$ cat src/rtl/tmds_channel_decoder.sv
// TMDS receive lane: finds the 10-bit symbol boundary in a raw deserialized word stream by
// hunting for runs of identical control tokens, then decodes each symbol to DE/C[1:0]/data.
module tmds_channel_decoder #(
    parameter int unsigned TOKEN_RUN     = 8,
    parameter int unsigned SEARCH_CYCLES = 1048576,
    parameter int unsigned VERIFY_RUNS   = 4,
    parameter int unsigned LOSS_TIMEOUT  = 1048576
) (
    input  logic       clk_pixel,
    input  logic       resetn,
    input  logic [9:0] in_word,
    output logic [7:0] out_data,
    output logic       out_de,
    output logic [1:0] out_ctrl,
    output logic       locked,
    output logic [3:0] bit_offset
);

    // run_cnt and vcount must be able to hold their terminal value itself
    localparam int unsigned RunW   = $clog2(TOKEN_RUN + 1);
    localparam int unsigned VcW    = $clog2(VERIFY_RUNS + 1);
    localparam int unsigned DwellW = (SEARCH_CYCLES > 1) ? $clog2(SEARCH_CYCLES) : 1;
    localparam int unsigned GapW   = (LOSS_TIMEOUT > 1) ? $clog2(LOSS_TIMEOUT) : 1;

    localparam logic [RunW-1:0]   RunMax    = RunW'(TOKEN_RUN);
    localparam logic [VcW-1:0]    VcTarget  = VcW'(VERIFY_RUNS);
    localparam logic [DwellW-1:0] DwellLast = DwellW'(SEARCH_CYCLES - 1);
    localparam logic [GapW-1:0]   GapLast   = GapW'(LOSS_TIMEOUT - 1);

    localparam logic [9:0] Tok00 = 10'b1101010100;
    localparam logic [9:0] Tok01 = 10'b0010101011;
    localparam logic [9:0] Tok10 = 10'b0101010100;
    localparam logic [9:0] Tok11 = 10'b1010101011;

    typedef enum logic [1:0] {StSearch, StVerify, StLocked} state_e;

    state_e            state_q, state_d;
    logic [9:0]        w0_q, w1_q;
    logic [9:0]        prev_sym_q;
    logic [3:0]        offset_q, offset_d, offset_inc;
    logic [RunW-1:0]   run_cnt_q, run_cnt_d;
    logic [DwellW-1:0] dwell_q, dwell_d;
    logic [GapW-1:0]   gap_q, gap_d;
    logic [VcW-1:0]    vcount_q, vcount_d;
    logic              run_hit, run_clr;
    logic              locked_q;
    logic              de_q;
    logic [1:0]        ctrl_q;
    logic [7:0]        data_q;

    // Bit 19 of the two-word window is never reachable with offsets 0..9
    logic [18:0] window;
    logic [9:0]  sym;
    logic        is_token;
    logic [1:0]  tok_code;
    logic [7:0]  dec_d, dec_q;

    assign window = {w0_q[8:0], w1_q};

    // Raw word pipeline: w1 holds the older word, w0 the newer
    always_ff @(posedge clk_pixel or negedge resetn) begin
        if (!resetn) begin
            w0_q <= '0;
            w1_q <= '0;
        end else begin
            w0_q <= in_word;
            w1_q <= w0_q;
        end
    end

    // Symbol extraction at the current bit offset
    always_comb begin
        sym = window[9:0];
        case (offset_q)
            4'd0:    sym = window[9:0];
            4'd1:    sym = window[10:1];
            4'd2:    sym = window[11:2];
            4'd3:    sym = window[12:3];
            4'd4:    sym = window[13:4];
            4'd5:    sym = window[14:5];
            4'd6:    sym = window[15:6];
            4'd7:    sym = window[16:7];
            4'd8:    sym = window[17:8];
            4'd9:    sym = window[18:9];
            default: sym = window[9:0];
        endcase
    end

    // Control token recognition and TMDS data decode
    always_comb begin
        is_token = 1'b1;
        tok_code = 2'b00;
        case (sym)
            Tok00:   tok_code = 2'b00;
            Tok01:   tok_code = 2'b01;
            Tok10:   tok_code = 2'b10;
            Tok11:   tok_code = 2'b11;
            default: is_token = 1'b0;
        endcase
        dec_d    = sym[9] ? ~sym[7:0] : sym[7:0];
        dec_q    = '0;
        dec_q[0] = dec_d[0];
        for (int i = 1; i < 8; i++) begin
            dec_q[i] = sym[8] ? (dec_d[i] ^ dec_d[i-1]) : ~(dec_d[i] ^ dec_d[i-1]);
        end
    end

    // Run length of identical tokens, saturating; hit only on the reaching cycle
    always_comb begin
        run_cnt_d = '0;
        if (is_token) begin
            if (sym == prev_sym_q) begin
                run_cnt_d = (run_cnt_q == RunMax) ? run_cnt_q : run_cnt_q + RunW'(1);
            end else begin
                run_cnt_d = RunW'(1);
            end
        end
        run_hit = (run_cnt_d == RunMax) && (run_cnt_q != RunMax);
    end

    // Run detector state; an offset change discards any partial run
    always_ff @(posedge clk_pixel or negedge resetn) begin
        if (!resetn) begin
            prev_sym_q <= '0;
            run_cnt_q  <= '0;
        end else begin
            prev_sym_q <= sym;
            run_cnt_q  <= run_clr ? '0 : run_cnt_d;
        end
    end

    assign offset_inc = (offset_q == 4'd9) ? 4'd0 : offset_q + 4'd1;

    // Alignment FSM next state: dwell per offset, verify, hold lock until runs stop
    always_comb begin
        state_d  = state_q;
        offset_d = offset_q;
        dwell_d  = dwell_q;
        gap_d    = gap_q;
        vcount_d = vcount_q;
        run_clr  = 1'b0;
        unique case (state_q)
            StSearch: begin
                if (run_hit) begin
                    state_d  = StVerify;
                    vcount_d = '0;
                    gap_d    = '0;
                    dwell_d  = '0;
                end else if (dwell_q == DwellLast) begin
                    offset_d = offset_inc;
                    dwell_d  = '0;
                    run_clr  = 1'b1;
                end else begin
                    dwell_d = dwell_q + DwellW'(1);
                end
            end
            StVerify, StLocked: begin
                if (run_hit) begin
                    gap_d = '0;
                    if (state_q == StVerify) begin
                        vcount_d = vcount_q + VcW'(1);
                        if (vcount_d == VcTarget) begin
                            state_d = StLocked;
                        end
                    end
                end else if (gap_q == GapLast) begin
                    state_d  = StSearch;
                    offset_d = offset_inc;
                    dwell_d  = '0;
                    gap_d    = '0;
                    vcount_d = '0;
                    run_clr  = 1'b1;
                end else begin
                    gap_d = gap_q + GapW'(1);
                end
            end
            default: state_d = StSearch;
        endcase
    end

    // Alignment FSM registers
    always_ff @(posedge clk_pixel or negedge resetn) begin
        if (!resetn) begin
            state_q  <= StSearch;
            offset_q <= '0;
            dwell_q  <= '0;
            gap_q    <= '0;
            vcount_q <= '0;
            locked_q <= 1'b0;
        end else begin
            state_q  <= state_d;
            offset_q <= offset_d;
            dwell_q  <= dwell_d;
            gap_q    <= gap_d;
            vcount_q <= vcount_d;
            locked_q <= (state_d == StLocked);
        end
    end

    // Registered decode of the current symbol
    always_ff @(posedge clk_pixel or negedge resetn) begin
        if (!resetn) begin
            de_q   <= 1'b0;
            ctrl_q <= '0;
            data_q <= '0;
        end else begin
            de_q   <= ~is_token;
            ctrl_q <= is_token ? tok_code : 2'b00;
            data_q <= is_token ? 8'h00 : dec_q;
        end
    end

    assign locked     = locked_q;
    assign bit_offset = offset_q;
    assign out_de     = locked_q & de_q;
    assign out_ctrl   = locked_q ? ctrl_q : 2'b00;
    assign out_data   = locked_q ? data_q : 8'h00;

endmodule

$ cat config.mk
export PLATFORM = asap7
export DESIGN_NAME = tmds_channel_decoder
export DESIGN_NICKNAME = d
export VERILOG_FILES = /design/src/rtl/tmds_channel_decoder.sv
export SDC_FILE = /design/constraint.sdc
export NUM_CORES = 1
export LEC_CHECK = 0
export ABC_AREA = 0
export BUFFER_PORTS_ARGS = -buffer_cell BUFx2_ASAP7_75t_R
export CAP_MARGIN = 40
export CORE_ASPECT_RATIO = 1.25
export CORE_MARGIN = 2
export CORE_UTILIZATION = 45
export CORNER = WC
export DETAILED_ROUTE_END_ITERATION = 10
export SYNTH_ARGS = -nofsm -noshare
export SYNTH_HDL_FRONTEND = slang
export SYNTH_SLANG_ARGS = --single-unit
$ cat constraint.sdc
# times in ps, capacitances in fF
create_clock -name clk_pixel -period 860 [get_ports clk_pixel]
set_input_delay 172 -clock clk_pixel [delete_from_list [all_inputs] [get_ports clk_pixel]]
set_output_delay 172 -clock clk_pixel [all_outputs]
set_load 5 [all_outputs]
==> metrics.cfg <==
[detailed_routing]
vias=7029
via_per_inst=7.55
drt_iter0_markers=229
wl_per_cell_um=2.20
routed.top_layer=M5
drc_errors=0
drt_first_pass_iters=4
ant_nets=0
m2_length_um=706
wl_m3_um=1140
routed_wl_um=2050
wl_m4_um=152

[critical_path]
r2r_slack_ps=28
r2r_end=dwell_q[8]
worst-setup-path-type=reg2reg
critPathMaxFanout=14
r2r_cells=12
end_kind=flip-flop
r2r_start=bit_offset[0]
worstPathArrival_ps=924
cp-start-kind=flip-flop
cp.required_ps=952

[power_and_ir_drop]
finalPower_mw=0.153
leakagePower_nw=1130
ir_worst_vdd_mv=0.683
cellPowerDensity_nw_per_um2=1490

[timing]
hold_viol_final=0
fmax_ghz=1.20
setup_tns_ps=0
tightest_slew_ps=202
fin_skew_ps=7.58
slew_viol_final=0
rsz0062_at_grt=no
setup-violations-final=0
period_needed_ps=832
min_period_over_period=0.967
slew_headroom=0.369

[floorplan]
core-area_um2=200
die_area_um2=338
die_x_um=16.9
die_h_um=20.1
num_rows=58
io_pins=28
start_util=0.464

[synthesis]
yosysUniqueCellTypes=39
avgSynthCellArea_um2=0.133
synth_warnings=1
syn_inst=699
ys_ff_latch=94
synth_area_um2=93.0
synth-seq-area-share=0.383

[cts]
cts-htree-levels=3
cts.sinks=94
cts-buffers-inserted=9
cts_tree=built
cts_buffer_depth=2
cts_root_buf=BUFx4
clkTransAtPathRegs_ps=44
clkLatencyLatePin_ps=99

[global_route]
grt_first_pass_wirelength_um=3240
grt_max_degree=55
grt_overflow_total=0
grt_pass1_vias=6412
grtUsageTotal=0.0728

[placed_design]
gp_congestion=0.559
place_hpwl_um=1530
io_buffers=27
dp_cells=914

[min_path]
hold_path.class=in2reg
min_from=in_word[5]
hold_end=w0_q[5]
min_path_cells=1

[flow_run]
maxCapViolations=0

[run_status]
status=finished, final reports clean

[layout]
num_antenna_cells=0
final_nets=822
layout.cells.non_filler=931
syn2layout_area_growth_pct=10.7
drive_above_1_share=0.249
final_cell_mix=DFFASRHQNx1 (94), TIEHIx1 (94), INVx1 (67)

## flip-flops by register name (all words and copies together), names as in the netlist
name / flops
w1_q: 10
state_q: 1
bit_offset: 4
locked: 1
dwell_q: 20
data_q: 8
gap_q: 20
vcount_q: 3
run_cnt_q: 4
ctrl_q: 2
prev_sym_q: 10
w0_q: 10
de_q: 1
## routing by layer
layer	vias up	track usage
M1	2596	-
M2	3949	0.151
M3	434	0.165
M4	50	0.0136
M5	0	0.0202
M6	0	0
M7	-	0
## kinds of logic after synthesis
family / Yosys count / share of synthesized area
buf+inv: 119 / 0.0754
xor+xnor: 22 / 0.0380
flops: 94 / 0.383
compound gates: 160 / 0.201
simple gates: 303 / 0.302
other cells: 1 / 0.000471
## Yosys cell counts, drive strengths merged
master     instances  share of area
DFFASRHQN         94           0.38
INV               67          0.032
BUF               52          0.044
NOR2              51          0.048
OR3               51          0.048
AND2              44          0.042
AO21              41          0.039
AND3              37          0.035
NAND2             37          0.035
AND4              33          0.036
OA21              24          0.026
OAI21             21          0.026
OR4               20          0.022
XNOR2             20          0.035
AO221             18          0.028
OA211             17          0.021
OR2               13          0.012
AOI21             12          0.015
AND5               9          0.011
AO32               6         0.0075
AOI211             5         0.0094
NOR3               4         0.0069
AO22               3         0.0042
AOI22              3         0.0047
OR5                3         0.0038
OA22               2         0.0031
OA33               2         0.0031
XOR2               2         0.0035
AO211              1         0.0025
AO222              1         0.0019
AO31               1         0.0025
AOI221             1         0.0022
NAND3              1         0.0017
OA31               1         0.0024
OAI22              1         0.0016
TIEHI              1        0.00047
## power by group
part           internal [mW]  switching [mW]
Sequential            0.0695         0.00246
Clock                 0.0265          0.0355
Combinational        0.00794          0.0103
Total                  0.104          0.0483
## critical path, stage by stage (launching register included)
cell and delay (ps):
DFFASRHQNx1 133, INVx1 32, BUFx2 69, NAND2x1 35, OA33x2 66, AND4x1 41, INVx1 44, XNOR2x2 70
NOR3x1 21, AND4x1 90, NAND2x1 57, OA211x2 102, AO221x1 56
## worst max path at each step
stage,start,end,slack [ps]
after floorplan,gap_q[0],dwell_q[11],64
after global placement,bit_offset[0],gap_q[13],22
after detailed placement,bit_offset[0],gap_q[13],15
after CTS,bit_offset[0],gap_q[13],7
after global routing,bit_offset[0],dwell_q[8],0.5
final,bit_offset[0],dwell_q[8],28
## area by class of cell
class                           instances  area [um^2]
Inverter                               67         2.93
Clock inverter                          4        0.335
Tie cell                               94         4.11
Clock buffer                           12         1.47
Tap cell                              116         3.38
Timing Repair Buffer                   59         4.74
Sequential cell                        94         35.6
Fill cell                            1044         97.5
Multi-Input combinational cell        485         50.3
## what timing repair did
item                                    in CTS  in global routing
setup buffers                                0                  1
resized for setup                            0                  1
hold buffers                                 0                  0
endpoints found under the setup margin       0                 33
hold endpoints to repair                     0                  0
## through the flow
stage | hold WS, ps | instance area, um^2 | setup slack (ps) | utilization
finish | 66.0 | 103 | 28.3 | 0.513
global route | 56.4 | 103 | 0.477 | 0.513
CTS | 61.9 | 103 | 7.26 | 0.513
detailed placement | 70.2 | 101 | 14.7 | 0.504
global placement | 69.9 | 101 | 21.9 | 0.504
floorplan | 67.2 | 97.0 | 64.5 | -
Note: power is estimated with default switching activity, not from simulation.
